===== src/rtl/qm_defs.sv =====
// qm_defs: shared definitions for the instruction-fetch front end.
//   RESET_PC_DEFAULT : first PC fetched after reset
//   NOP              : encoding placed in IF/ID whenever it holds no instruction
//   fetch_state_t    : fetch FSM states
//   ifid_cmd_t       : per-cycle command from the fetch FSM to the IF/ID register
//   fetch_word_t     : instruction word paired with its PC+4
package qm_defs;

    localparam logic [31:0] RESET_PC_DEFAULT = 32'hBFC0_0000;
    localparam logic [31:0] NOP              = 32'h0000_0000;

    typedef enum logic [1:0] {
        ST_FETCH = 2'd0,   // request out, response goes to IF/ID
        ST_DRAIN = 2'd1,   // request out, response belongs to a squashed path
        ST_HOLD  = 2'd2    // no request, one word parked in the skid buffer
    } fetch_state_t;

    typedef enum logic [2:0] {
        IFID_KEEP    = 3'd0,   // hold everything
        IFID_LOAD    = 3'd1,   // take the incoming word into IF/ID
        IFID_BUBBLE  = 3'd2,   // IF/ID becomes an invalid NOP
        IFID_PARK    = 3'd3,   // IF/ID holds, incoming word goes to skid buffer
        IFID_UNPARK  = 3'd4,   // skid buffer moves into IF/ID
        IFID_FLUSH   = 3'd5    // squash IF/ID and skid buffer
    } ifid_cmd_t;

    typedef struct packed {
        logic [31:0] ir;
        logic [31:0] pc_plus4;
    } fetch_word_t;

    function automatic logic [31:0] word_align(input logic [31:0] addr);
        return {addr[31:2], 2'b00};
    endfunction

endpackage


===== src/rtl/qm_ifid_reg.sv =====
// qm_ifid_reg: IF/ID pipeline register plus a one-entry skid buffer.
//   clk, rst  : clock, synchronous active-high reset
//   cmd       : operation for this cycle (from the fetch FSM)
//   word      : incoming instruction word and its PC+4
//   ir        : registered instruction (NOP when not valid)
//   pc_plus4  : registered PC+4 of ir
//   valid     : ir holds a real instruction
module qm_ifid_reg
    import qm_defs::*;
(
    input  logic        clk,
    input  logic        rst,
    input  ifid_cmd_t   cmd,
    input  fetch_word_t word,
    output logic [31:0] ir,
    output logic [31:0] pc_plus4,
    output logic        valid
);

    fetch_word_t skid;
    logic        skid_full;

    always_ff @(posedge clk) begin
        if (rst) begin
            ir        <= NOP;
            pc_plus4  <= '0;
            valid     <= 1'b0;
            skid      <= '0;
            skid_full <= 1'b0;
        end else begin
            case (cmd)
                IFID_LOAD: begin
                    ir       <= word.ir;
                    pc_plus4 <= word.pc_plus4;
                    valid    <= 1'b1;
                end
                IFID_BUBBLE: begin
                    ir    <= NOP;
                    valid <= 1'b0;
                end
                IFID_PARK: begin
                    skid      <= word;
                    skid_full <= 1'b1;
                end
                IFID_UNPARK: begin
                    // An empty buffer still yields a NOP so ir/valid never disagree.
                    ir        <= skid_full ? skid.ir : NOP;
                    pc_plus4  <= skid.pc_plus4;
                    valid     <= skid_full;
                    skid_full <= 1'b0;
                end
                IFID_FLUSH: begin
                    ir        <= NOP;
                    valid     <= 1'b0;
                    skid_full <= 1'b0;
                end
                default: ;
            endcase
        end
    end

endmodule


===== src/rtl/qm_fetch.sv =====
// qm_fetch: instruction-fetch stage. Owns the PC and the fetch FSM and feeds
// the IF/ID register (qm_ifid_reg).
//   sys_clk, sys_rst  : clock, synchronous active-high reset
//   o_IMemReq/Addr    : instruction-memory request and word-aligned address
//   i_IMemAck/Data    : memory accept and same-cycle instruction word
//   ci_Stall          : decode cannot accept, hold IF/ID
//   ci_Redirect       : taken branch/jump, target on di_RedirectPC
//   do_IR/PCPlus4/Valid : registered instruction, its PC+4 and valid flag
module qm_fetch
    import qm_defs::*;
#(
    parameter logic [31:0] RESET_PC = RESET_PC_DEFAULT
)(
    input  logic        sys_clk,
    input  logic        sys_rst,
    output logic        o_IMemReq,
    output logic [31:0] o_IMemAddr,
    input  logic        i_IMemAck,
    input  logic [31:0] i_IMemData,
    input  logic        ci_Stall,
    input  logic        ci_Redirect,
    input  logic [31:0] di_RedirectPC,
    output logic [31:0] do_IR,
    output logic [31:0] do_PCPlus4,
    output logic        do_Valid
);

    fetch_state_t state, state_nx;
    logic [31:0]  pc, pc_nx;
    logic [31:0]  drain_addr, drain_addr_nx;
    logic [31:0]  fetch_addr;
    logic         ack;
    ifid_cmd_t    cmd;
    fetch_word_t  word;

    assign fetch_addr = word_align(pc);

    // In DRAIN the PC already points at the redirect target while the old
    // request is still on the bus, so the bus address comes from drain_addr.
    assign o_IMemReq  = (state != ST_HOLD) && !sys_rst;
    assign o_IMemAddr = (state == ST_DRAIN) ? drain_addr : fetch_addr;

    // An ack only counts against a live request.
    assign ack = i_IMemAck && o_IMemReq;

    assign word = '{ir: i_IMemData, pc_plus4: pc + 32'd4};

    // State register
    always_ff @(posedge sys_clk) begin
        if (sys_rst) begin
            state      <= ST_FETCH;
            pc         <= RESET_PC;
            drain_addr <= '0;
        end else begin
            state      <= state_nx;
            pc         <= pc_nx;
            drain_addr <= drain_addr_nx;
        end
    end

    // Next-state logic
    always_comb begin
        state_nx = state;
        case (state)
            ST_FETCH: begin
                if (ci_Redirect)
                    state_nx = ack ? ST_FETCH : ST_DRAIN;
                else if (ack && ci_Stall)
                    state_nx = ST_HOLD;
            end
            ST_DRAIN: if (ack) state_nx = ST_FETCH;
            ST_HOLD:  if (ci_Redirect || !ci_Stall) state_nx = ST_FETCH;
            default:  state_nx = ST_FETCH;
        endcase
    end

    // Output / datapath control
    always_comb begin
        cmd           = IFID_KEEP;
        pc_nx         = pc;
        drain_addr_nx = drain_addr;
        if (ci_Redirect) begin
            // Redirect wins over stall; anything fetched so far is wrong-path.
            cmd   = IFID_FLUSH;
            pc_nx = word_align(di_RedirectPC);
            if (state == ST_FETCH && !ack)
                drain_addr_nx = fetch_addr;
        end else begin
            case (state)
                ST_FETCH: begin
                    if (ack) begin
                        pc_nx = pc + 32'd4;
                        cmd   = ci_Stall ? IFID_PARK : IFID_LOAD;
                    end else if (!ci_Stall) begin
                        cmd = IFID_BUBBLE;
                    end
                end
                ST_DRAIN: if (!ci_Stall) cmd = IFID_BUBBLE;
                ST_HOLD:  if (!ci_Stall) cmd = IFID_UNPARK;
                default: ;
            endcase
        end
    end

    qm_ifid_reg u_ifid (
        .clk      (sys_clk),
        .rst      (sys_rst),
        .cmd      (cmd),
        .word     (word),
        .ir       (do_IR),
        .pc_plus4 (do_PCPlus4),
        .valid    (do_Valid)
    );

endmodule


===== config.mk =====
export PLATFORM = asap7
export DESIGN_NAME = qm_fetch
export DESIGN_NICKNAME = d
export VERILOG_FILES = /design/src/rtl/qm_defs.sv /design/src/rtl/qm_ifid_reg.sv /design/src/rtl/qm_fetch.sv
export SDC_FILE = /design/constraint.sdc
export NUM_CORES = 1
export LEC_CHECK = 0
export BUFFER_PORTS_ARGS = -buffer_cell BUFx2_ASAP7_75t_R
export CAP_MARGIN = 0
export CORE_ASPECT_RATIO = 0.75
export CORE_UTILIZATION = 55
export CORNER = BC
export DETAILED_ROUTE_END_ITERATION = 12
export PLACE_DENSITY_LB_ADDON = 0.1
export SYNTH_ARGS = -nofsm -noshare
export SYNTH_HDL_FRONTEND = slang
export SYNTH_SLANG_ARGS = --single-unit

===== constraint.sdc =====
# times in ps, capacitances in fF
create_clock -name sys_clk -period 590 [get_ports sys_clk]
set_clock_uncertainty 15 [all_clocks]
set_input_delay 0 -clock sys_clk [delete_from_list [all_inputs] [get_ports sys_clk]]
set_output_delay 0 -clock sys_clk [all_outputs]
set_load 5 [all_outputs]

==> summary.md, run 1 <==
| Metric | Value |
|---|---|
| Cell Area, Synth | roughly 140 sq um |
| Total CTS buffers | 17 |
| Post_cts resized | 0 |
| Worst EP required | about 580 ps |
| Final wirelength | 3470 um |
| Status | finished clean |
| Core Region | 247 sq um |
| GRT Total Usage | approximately 13% |
| CTS clk-pin slew, worst paths | about 14 ps |
| Area Overhead vs Synth | 29.3% |
| Headroom to the max-slew limit | roughly 37% |
| WL/cell | about 2.1 um |
| Die Ht | about 16 um |
| # Max-Cap Violations | 0 |
| Slew Limit Fails | 0 |
| IO Pins | 167 |
| Die area | roughly 320 sq um |
| Post-Syn Area per Cell | about 0.13 sq um |
| Synthesis Warnings | 1 |
| DP Wirelength | about 2000 um |
| DRT M2 WL | roughly 1300 um |
| Min-Delay Path Class | input port to flop |
| Largest net degree at the start of global routing | 88 |
| CTS max path bufs | 2 |
| Yosys top cell by area | DFFHQNx1 |
| Share of layout cells above drive strength 1 | a little over half |
| CP Capture Type | output port |
| Worst path arrival time | ~370 ps |
| Final Critical Period | approximately 390 ps |
| Most frequent cells in the layout | BUFx2 (535), DFFHQNx1 (188), INVx1 (145) |
| Synth Instances | 1079 |
| Post-CTS setup buffers | 0 |
| Power per cell area | between 6000 and 7000 nW/um^2 |
| Routed wl M4 | approximately 380 um |
| # diodes | 0 |
| 1st-iter DRT viols | about 340 |
| Final Power | 1.20 mW |
| 1st-pass router iterations | 4 |
| Root Driver | BUFx4 |
| Setup CP Type | flop to output port |
| Latest clock arrival within the worst-skew pair | ~64 ps |
| Vias | 12002 |
| Synthesized flop and latch total | between 150 and 200 |
| CTS sink count | between 150 and 200 |
| Pleak | 113 nW |
| Yosys top cell area share | 39.5% |
| Critical path startpoint category | flop |
| Routability cong. | roughly 0.54 |
| PortBufs | 160 |
| Unrepaired setup endpoints after global routing | false |
| Worst-Margin Slew | between 200 and 250 ps |
| Fin. Hold Viols | 0 |
| # H-tree levels | 4 |
| Cell Rows | 50 |
| Routed wl M3 | approximately 1700 um |
| Via/cell ratio | roughly 7.3 |
| Final setup viols | 0 |
| Post-route ant nets | 0 |
| Leading cell type in the layout, fill and taps excluded | BUFx2 |
| First-pass GRT wire length | between 5000 and 6000 um |
| Chip Width | 20.4 um |
| Setup TNS | 0 ps |
| Final period utilization | 65.7% |
| Fill cells | 1246 |
| Starting Density | between 50% and 60% |
| Crit path max fanout | 31 |
| Total gr overflow | 0 |
| DRC errors left | 0 |
| Seq/Total Area, Yosys | about two fifths |
| Final Net Count | 1605 |
| Unique masters post-synth | 39 |
| Top cells by area, synth | DFFHQNx1 (39%), OA211x2 (6.3%), NAND2x1 (5.6%), BUFx2 (5.2%), AOI21x1 (5.1%) |
| Vias in the first global route | 10723 |
| Fmax | 2580 MHz |
| Worst VDD drop | roughly 2800 uV |
| CTS tree | done |
## metrics by stage
stage                     utilization (%)  instances  cell area (sq um)  worst slack [ps]  hold slack [ps]
after floorplan                         -       1082                139               348            -14.0
after global placement               59.3       1244                146               202             1.35
after detailed placement             59.3       1244                146               199             1.11
after CTS                            69.3       1533                171               212            -51.6
after global routing                 72.7       1649                180               189            0.727
final                                72.7       1649                180               203             3.60
## state kept, by name (all words and copies together) (netlist names)
register / count
u_ifid.pc_plus4: 30
state: 2
u_ifid.ir: 32
drain_addr: 30
u_ifid.skid: 62
pc: 30
u_ifid.skid_full: 1
u_ifid.valid: 1
## Yosys cell counts, drive strengths merged
| library cell | n |
|---|---|
| DFFHQN | 188 |
| INV | 146 |
| BUF | 107 |
| NAND2 | 89 |
| OA211 | 75 |
| AOI21 | 61 |
| OR3 | 52 |
| AND3 | 45 |
| OR2 | 42 |
| OA21 | 35 |
| OA33 | 32 |
| AND2 | 21 |
| NOR2 | 21 |
| OAI22 | 21 |
| AO32 | 20 |
| OAI21 | 20 |
| AO21 | 17 |
| XNOR2 | 15 |
| OA22 | 13 |
| OR4 | 12 |
| AO221 | 11 |
| AO22 | 7 |
| AND4 | 4 |
| AOI211 | 4 |
| NOR3 | 3 |
| OA222 | 3 |
| OA31 | 3 |
| OR5 | 3 |
| AO31 | 2 |
| XOR2 | 2 |
| AND5 | 1 |
| AO222 | 1 |
| AOI221 | 1 |
| AOI22 | 1 |
| TIELO | 1 |
## cell families (layout without fill, tap and decap cells)
group                  count (synthesis)  count (layout)  synth area share (%)
AO/OA/AOI/OAI                        327             327                  29.2
XOR/XNOR                              17              17                  1.96
buffers and inverters                253             720                  10.5
flip-flops                           188             188                  39.5
other                                  1               4                0.0315
AND/OR/NAND/NOR                      293             293                  18.9
## metal layers
metal,up-vias,part of all wire (%),global-route usage [%]
M1,4673,-,-
M2,6344,37,29.1
M3,874,50,25.9
M4,111,11,3.33
M5,0,2.8,2.86
M6,0,0,0
M7,-,0,0
## timing repair
item | 4_1_cts | 5_1_grt
setup endpoints to repair | 0 | 0
hold buffers | 257 | 116
hold endpoints to repair | 113 | 66
## where the power goes
part | internal [mW] | total (mW) | leakage [nW] | switching (mW)
registers | 0.507 | 0.530 | 30.5 | 0.0229
logic | 0.110 | 0.215 | 76.9 | 0.105
clock network | 0.268 | 0.453 | 5.60 | 0.185
## worst max-delay path: stages, from the launching register on
cell and delay [ps]:
DFFHQNx1 54, INVx1 72, NAND2x1 63, BUFx3 45
OA21x2 28, BUFx2 20
## layout make-up
class	count	area (sq um)	share of cell area (%)
Clock buffer	28	5.58	3.11
Multi-Input combinational cell	637	69.6	38.7
Inverter	146	6.40	3.56
Timing Repair Buffer	542	39.8	22.1
Clock inverter	4	0.394	0.219
Tap cell	100	2.92	1.62
Sequential cell	188	54.8	30.5
Tie cell	4	0.175	0.0974
## worst paths after layout
| check | start | end | slack (ps) | cells after the start |
|---|---|---|---|---|
| worst max-delay path | state[0] | o_IMemAddr[30] | 203 | 5 |
| worst min-delay path | di_RedirectPC[13] | pc[13] | 4 | 7 |
| worst max register to register | state[1] | u_ifid.pc_plus4[19] | 234 | 5 |
| worst min register to register | u_ifid.skid[14] | u_ifid.skid[14] | 28 | 2 |
No activity file was read; power rests on OpenSTA's default activity.
==> run 2, diff against run 1 <==
==> constraint.sdc (replaced) <==
# times in ps, capacitances in fF
create_clock -name sys_clk -period 395 [get_ports sys_clk]
set_clock_uncertainty 15 [all_clocks]
set_input_delay 0 -clock sys_clk [delete_from_list [all_inputs] [get_ports sys_clk]]
set_output_delay 0 -clock sys_clk [all_outputs]
set_load 5 [all_outputs]
==> summary.md, run 2 (synthesized netlist as in run 1, its figures left out) <==
| Metric | Value |
|---|---|
| Worst-Margin Slew | 194 ps (-8.08 ps) |
| Fmax | roughly 3000 MHz |
| Hold worst-path end | pc[13] |
| Pre-CTS setup slack | 89.9 ps (-109 ps) |
| Post_cts resized | 0 (unchanged) |
| DP Wirelength | 2040 um (+1.7%) |
| DRC errors left | 0 (unchanged) |
| Top Registers | u_ifid.skid x62, u_ifid.ir x32 |
| Worst EP required | 380 ps (-195 ps) |
| Headroom to the max-slew limit | 39.5% (+2.5 points) |
| Root Driver | BUFx4 |
| Worst VDD drop | 4740 uV (+72%) |
| Critical path startpoint category | flop |
| Crit path setup slack, layout | 64.6 ps (-138 ps) |
| GRT Total Usage | 12.6% (about the same) |
| Power per cell area | 9830 nW/um^2 (+47%) |
| Starting Density | 56.2% (unchanged) |
| # Max-Cap Violations | 0 (unchanged) |
| Die Ht | 15.8 um (unchanged) |
| WL/cell | 2.12 um (+0.58%) |
| Final setup viols | 0 (unchanged) |
| Finished Core Util | 73.3% (+0.58 points) |
| Setup TNS | 0 ps (unchanged) |
| Final Net Count | 1621 (+1.0%) |
| R2R depth | 8 (+3) |
| FF-to-FF End | pc[18] |
| Pleak | 115 nW (+1.4%) |
| Unrepaired setup endpoints after global routing | false |
| Chip Width | 20.4 um (unchanged) |
| CTS sink count | 188 (unchanged) |
| Final instance area | 181 sq um (+0.80%) |
| PortBufs | 160 (unchanged) |
| Share of layout cells above drive strength 1 | 53.6% (+0.48 points) |
| Final Critical Period | roughly 330 ps |
| # H-tree levels | 4 (unchanged) |
| Status | finished clean |
| Min-Delay Path Class | input port to flop |
| Post-route ant nets | 0 (unchanged) |
| R2r setup slk | 68 ps (-166 ps) |
| Leading cell type in the layout, fill and taps excluded | BUFx2 |
| Cell Rows | 50 (unchanged) |
| Routed wl M4 | 392 um (+3.2%) |
| 1st-iter DRT viols | 380 (+13%) |
| Crit path max fanout | 28 (-9.7%) |
| Final period utilization | between 80% and 90% |
| CTS clk-pin slew, worst paths | 15 ps (about the same) |
| Startpoint of the worst hold path | di_RedirectPC[13] |
| 1st-pass router iterations | 6 (+2) |
| Worst path arrival time | 315 ps (-57 ps) |
| CP Capture Type | output port |
| Fill cells | 1276 (+2.4%) |
| First-pass GRT wire length | 5230 um (-0.32%) |
| Most frequent cells in the layout | BUFx2 (543), DFFHQNx1 (188), INVx1 (145) |
| Total gr overflow | 0 (unchanged) |
| Vias | 12230 (+1.9%) |
| Largest net degree at the start of global routing | 121 (+38%) |
| Slew Limit Fails | 0 (unchanged) |
| Biggest register | u_ifid.skid |
| Core Region | 247 sq um (unchanged) |
| # diodes | 0 (unchanged) |
| Final wirelength | 3520 um (+1.6%) |
| R2r startpoint | pc[2] |
| Via/cell ratio | 7.35 (+0.92%) |
| Latest clock arrival within the worst-skew pair | 64 ps (about the same) |
| Final hold slack | 5.58 ps (+1.98 ps) |
| Fin. Hold Viols | 0 (unchanged) |
| IO Pins | 167 (unchanged) |
| CTS max path bufs | 2 (unchanged) |
| Routed wl M3 | 1760 um (+2.5%) |
| Setup CP Type | flop to output port |
| CTS tree | done |
| Worst hold stages | 7 (unchanged) |
| Vias in the first global route | 10682 (-0.38%) |
| Area Overhead vs Synth | 30.3% |
| Post-DP Area | 147 sq um (+0.50%) |
| Total CTS buffers | 17 (unchanged) |
| Max FFs per register | 62 (unchanged) |
| DRT M2 WL | 1280 um (+0.55%) |
| FF+latch area | 54.8 sq um (unchanged) |
| Die area | 321 sq um (unchanged) |
| Multi-input gate area | 69.6 sq um (unchanged) |
| Routability cong. | 0.562 (+3.6%) |
-- run 2: cell types whose count changed in the layout (fill, tap and decap cells not counted), sizes merged --
cell / before / now
BUF: 570 / 581
CKINVDC: 0 / 1
INV: 150 / 154
-- run 2: repair_timing --
item                      in CTS  in global routing
hold endpoints to repair     145                 85
setup buffers                  0                  0
hold buffers                 259                123
-- run 2: layer usage --
layer | global-route usage, % | vias to the layer above | share of wire, %
M1 | - | 4705 | -
M2 | 29.5 | 6481 | 36
M3 | 25.8 | 925 | 50
M4 | 3.43 | 115 | 11
M5 | 2.43 | 2 | 2.4
M6 | 0 | 2 | 0
M7 | 0.161 | - | 0.11
-- run 2: critical path, stage by stage (launching register included) --
cell	delay, ps
DFFHQNx1	54
INVx1	14
BUFx3	29
NAND2x1	53
BUFx6f	31
OA21x2	25
BUFx2	19
-- run 2: worst max path at each step --
stage / start / end / slack [ps] / cells after the start
floorplan: pc[5] / u_ifid.skid[30] / 153 / 7
global placement: pc[2] / u_ifid.skid[30] / 91 / 5
detailed placement: pc[2] / u_ifid.skid[21] / 90 / 5
CTS: state[0] / o_IMemAddr[30] / 75 / 7
global route: state[0] / o_IMemAddr[30] / 60 / 7
finish: state[0] / o_IMemAddr[30] / 65 / 6
-- run 2: per-stage QoR --
| step | cells | power, mW |
|---|---|---|
| after floorplan | 1082 | 1.01 |
| after CTS | 1542 | 1.75 |
| after global routing | 1665 | 1.81 |
| final | 1665 | 1.78 |
| after detailed placement | 1251 | 1.05 |
| after global placement | 1251 | 1.05 |
-- run 2: where the power goes --
part           internal (mW)  total, mW  switching [mW]
sequential             0.757      0.791          0.0342
combinational          0.165      0.323           0.158
clock                  0.375      0.667           0.292
-- run 2: final cells by class --
cell class                 count  area share [%]
tap                          100            1.61
tie                            4          0.0966
timing repair buffer         558            22.7
clock inverter                 9           0.564
clock buffer                  23            2.77
multi-input combinational    637            38.4
sequential                   188            30.3
inverter                     146            3.53
==> run 3, diff against run 2 <==
--- a/config.mk
+++ b/config.mk
@@ -5,6 +5,7 @@
 export SDC_FILE = /design/constraint.sdc
 export NUM_CORES = 1
 export LEC_CHECK = 0
+export ABC_AREA = 1
 export BUFFER_PORTS_ARGS = -buffer_cell BUFx2_ASAP7_75t_R
 export CAP_MARGIN = 0
 export CORE_ASPECT_RATIO = 0.75
==> constraint.sdc (replaced) <==
# times in ps, capacitances in fF
create_clock -name sys_clk -period 330 [get_ports sys_clk]
set_clock_uncertainty 15 [all_clocks]
set_input_delay 0 -clock sys_clk [delete_from_list [all_inputs] [get_ports sys_clk]]
set_output_delay 0 -clock sys_clk [all_outputs]
set_load 5 [all_outputs]
==> summary.md, run 3 <==
| Metric | Value |
|---|---|
| IO Pins | 167 (unchanged) |
| FF-to-FF End | u_ifid.ir[8] |
| Crit path max-delay cell type | DFFHQNx1 |
| Starting Density | 55.6% (-0.59 points) |
| Yosys top cell by area | DFFHQNx1 |
| Failing checks | negative hold slack |
| Root Driver | BUFx4 |
| Worst-Margin Slew | 154 ps (-39.9 ps) |
| Status | finished, violations left |
| Cell Area, Synth | 141 sq um (+1.8%) |
| Vias | 11829 (-3.3%) |
| Top cells by area, synth | DFFHQNx1 (39%), OA21x2 (8.2%), AOI21x1 (6.8%), AOI22x1 (5.7%), NAND2x1 (5.4%) |
| Top cells by count, synth | DFFHQNx1 (188), INVx1 (165), OA21x2 (114), NAND2x1 (87), AOI21x1 (83) |
| CP Capture Type | flop |
| Via/cell ratio | 6.72 (-8.4%) |
| Headroom to the max-slew limit | 51.9% (+12 points) |
| Worst path arrival time | 345 ps (+30 ps) |
| Count leader, synth | DFFHQNx1 |
| Post_cts resized | 0 (unchanged) |
| Synthesized flop and latch total | 188 (unchanged) |
| DRC errors left | 0 (unchanged) |
| CP endpoint | u_ifid.ir[8] |
| Worst path cell trace | INVx1 > OR4x2 > NOR2x2 > BUFx3 > NAND2x2 > INVx2 > BUFx6f > AOI22x1 > BUFx2 > AOI21x1 > BUFx2 |
| Final wirelength | 3450 um (-2.1%) |
| Crit path max fanout | 27 (-3.6%) |
| Die Ht | 15.9 um (+0.79%) |
| Vias in the first global route | 10540 (-1.3%) |
| Post-route ant nets | 0 (unchanged) |
| Biggest register | u_ifid.skid |
| Critical path startpoint category | flop |
| Yosys top cell area share | 38.8% (-0.70 points) |
| Leading cell type in the layout, fill and taps excluded | BUFx2 |
| Top Registers | u_ifid.skid x62, u_ifid.ir x32 |
| Setup TNS | 0 ps (unchanged) |
| Worst VDD drop | 6250 uV (+32%) |
| Setup CP Type | flop to flop |
| Slowest cell delay on critical path | 50 ps (-4 ps) |
| Core Region | 254 sq um (+2.9%) |
| Synth Instances | 1094 (+1.4%) |
| Crit. path cell count | 11 (+5) |
| Final hold slack | -0.0833 ps (-5.67 ps) |
| GRT Total Usage | 12.3% (-0.28 points) |
| First-pass GRT wire length | 5120 um (-2.2%) |
| # diodes | 0 (unchanged) |
| R2r startpoint | state[0] |
| CTS clk-pin slew, worst paths | 15 ps (about the same) |
| Total gr overflow | 0 (unchanged) |
| Latest clock arrival within the worst-skew pair | 68 ps (+4 ps) |
| Worst path most repeated cell | BUFx2 |
| Fin. Hold Viols | 1 (+1) |
| Post-Syn Area per Cell | 0.129 sq um (+0.42%) |
| Cell Rows | 51 (+2.0%) |
| Fmax | around 3300 MHz |
| Worst setup path startpoint | state[0] |
| Unrepaired setup endpoints after global routing | false |
| R2r setup slk | 24 ps (-44 ps) |
| Synthesis Warnings | 1 (unchanged) |
| 1st-pass router iterations | 4 (-2) |
| Max FFs per register | 62 (unchanged) |
| Final Net Count | 1713 (+5.7%) |
| Power per cell area | 11700 nW/um^2 (+19%) |
| Total CTS buffers | 17 (unchanged) |
| Crit path buf inv count | 6 (+2) |
| Synth Flop Type | DFFHQNx1 |
| Area Overhead vs Synth | 34.4% |
| Slew Limit Fails | 0 (unchanged) |
| WL/cell | 1.96 um (-7.4%) |
| # Max-Cap Violations | 0 (unchanged) |
| DP Wirelength | 2000 um (-1.9%) |
| PortBufs | 160 (unchanged) |
| Chip Width | 20.5 um (+0.82%) |
| Post-CTS setup buffers | 0 (unchanged) |
| R2R depth | 11 (+3) |
| CTS tree | done |
| # H-tree levels | 4 (unchanged) |
| # placed instances | 1303 (+4.2%) |
| Final setup viols | 0 (unchanged) |
| Post-synthesis async set-or-reset flop share | 0% (unchanged) |
| Final period utilization | between 90% and 100% |
| Hold-fix buffers, CTS | 268 (+3.5%) |
| Final Critical Period | 306 ps |
| Min-Delay Path Class | input port to flop |
| CTS sink count | 188 (unchanged) |
| Layout Cells excl Fill | 1759 (+5.6%) |
| Largest net degree at the start of global routing | 67 (-45%) |
| Share of layout cells above drive strength 1 | 51.4% (-2.2 points) |
| 1st-iter DRT viols | 240 (-37%) |
| Seq/Total Area, Yosys | 38.8% (-0.70 points) |
| Die area | 326 sq um (+1.6%) |
| CP delay by family, top | buffers and inverters |
| Unique masters post-synth | 37 (-5.1%) |
| Most frequent cells in the layout | BUFx2 (583), DFFHQNx1 (188), INVx1 (162) |
| Routability cong. | 0.546 (-2.8%) |
| CTS max path bufs | 2 (unchanged) |
| Pleak | 125 nW (+8.7%) |
| Worst EP required | 369 ps (-11 ps) |
==> run 3: changes by cell type after synthesis, moves of 32 or more <==
cell,previous run,this run
AND3x1,45,9
OA211x2,75,35
AO21x1,17,58
OA21x2,35,114
OR3x1,51,1
OR2x2,42,1
NOR2x1,21,70
OA33x2,32,0
AOI22x1,1,55
NAND3x1,0,39
==> run 3: per-layer routing <==
layer	wire length, um	GRT usage [%]	share of wire (%)	vias up
M1	-	-	-	4720
M2	1280	28.0	37	6355
M3	1750	25.5	51	631
M4	298	3.17	8.6	123
M5	121	3.23	3.5	0
M6	0	0	0	0
M7	0	0	0	-
==> run 3: cells by family after synthesis <==
family	share of synthesized area, %
flip-flops	38.8
XOR/XNOR	2.27
buffers and inverters	9.86
AO/OA/AOI/OAI	31.3
other	0.0309
AND/OR/NAND/NOR	17.8
==> run 3: how the worst min path moves through the flow <==
stage / from / to / slack (ps) / depth (start not counted)
after floorplan: i_IMemData[0] / u_ifid.ir[0] / -12 / 2
after global placement: i_IMemData[6] / u_ifid.ir[6] / 2 / 3
after detailed placement: i_IMemData[26] / u_ifid.ir[26] / 2 / 3
after CTS: i_IMemData[17] / u_ifid.ir[17] / -64 / 3
after global routing: ci_Stall / u_ifid.valid / -0.4 / 5
final: ci_Stall / u_ifid.valid / -0.08 / 5
==> run 3: worst min-delay path, delay by kind of cell <==
| kind | cells | cell delay (ps) |
|---|---|---|
| AOI/OAI and AO/OA | 1 | 9 |
| and+or+nand+nor | 2 | 45 |
| buffers and inverters | 2 | 24 |
==> run 3: where the power goes <==
group	switching, mW	internal [mW]
Sequential	0.0294	0.914
Clock	0.351	0.485
Combinational	0.231	0.215
==> run 3: layout make-up <==
cell class | count | area [sq um]
inverters | 169 | 7.54
multi-input cells | 653 | 72.7
flip-flops and latches | 188 | 54.8
fillers | 1272 | 64.2
clock inverters | 7 | 0.889
repair buffers | 611 | 45.5
clock buffers | 25 | 5.50
well taps | 102 | 2.97
tie cells | 4 | 0.175
==> run 3: through the flow <==
step	hold slack (ps)	utilization (%)	worst slack [ps]	instance area (sq um)	power [mW]
5_1_grt	-0.406	74.8	18.2	190	2.27
2_1_floorplan	-12.5	-	88.3	142	1.25
4_1_cts	-64.1	70.3	32.2	179	2.18
3_5_place_dp	2.32	60.1	46.2	153	1.31
3_3_place_gp	2.30	60.1	48.0	153	1.31
6_report	-0.0833	74.8	23.8	190	2.23
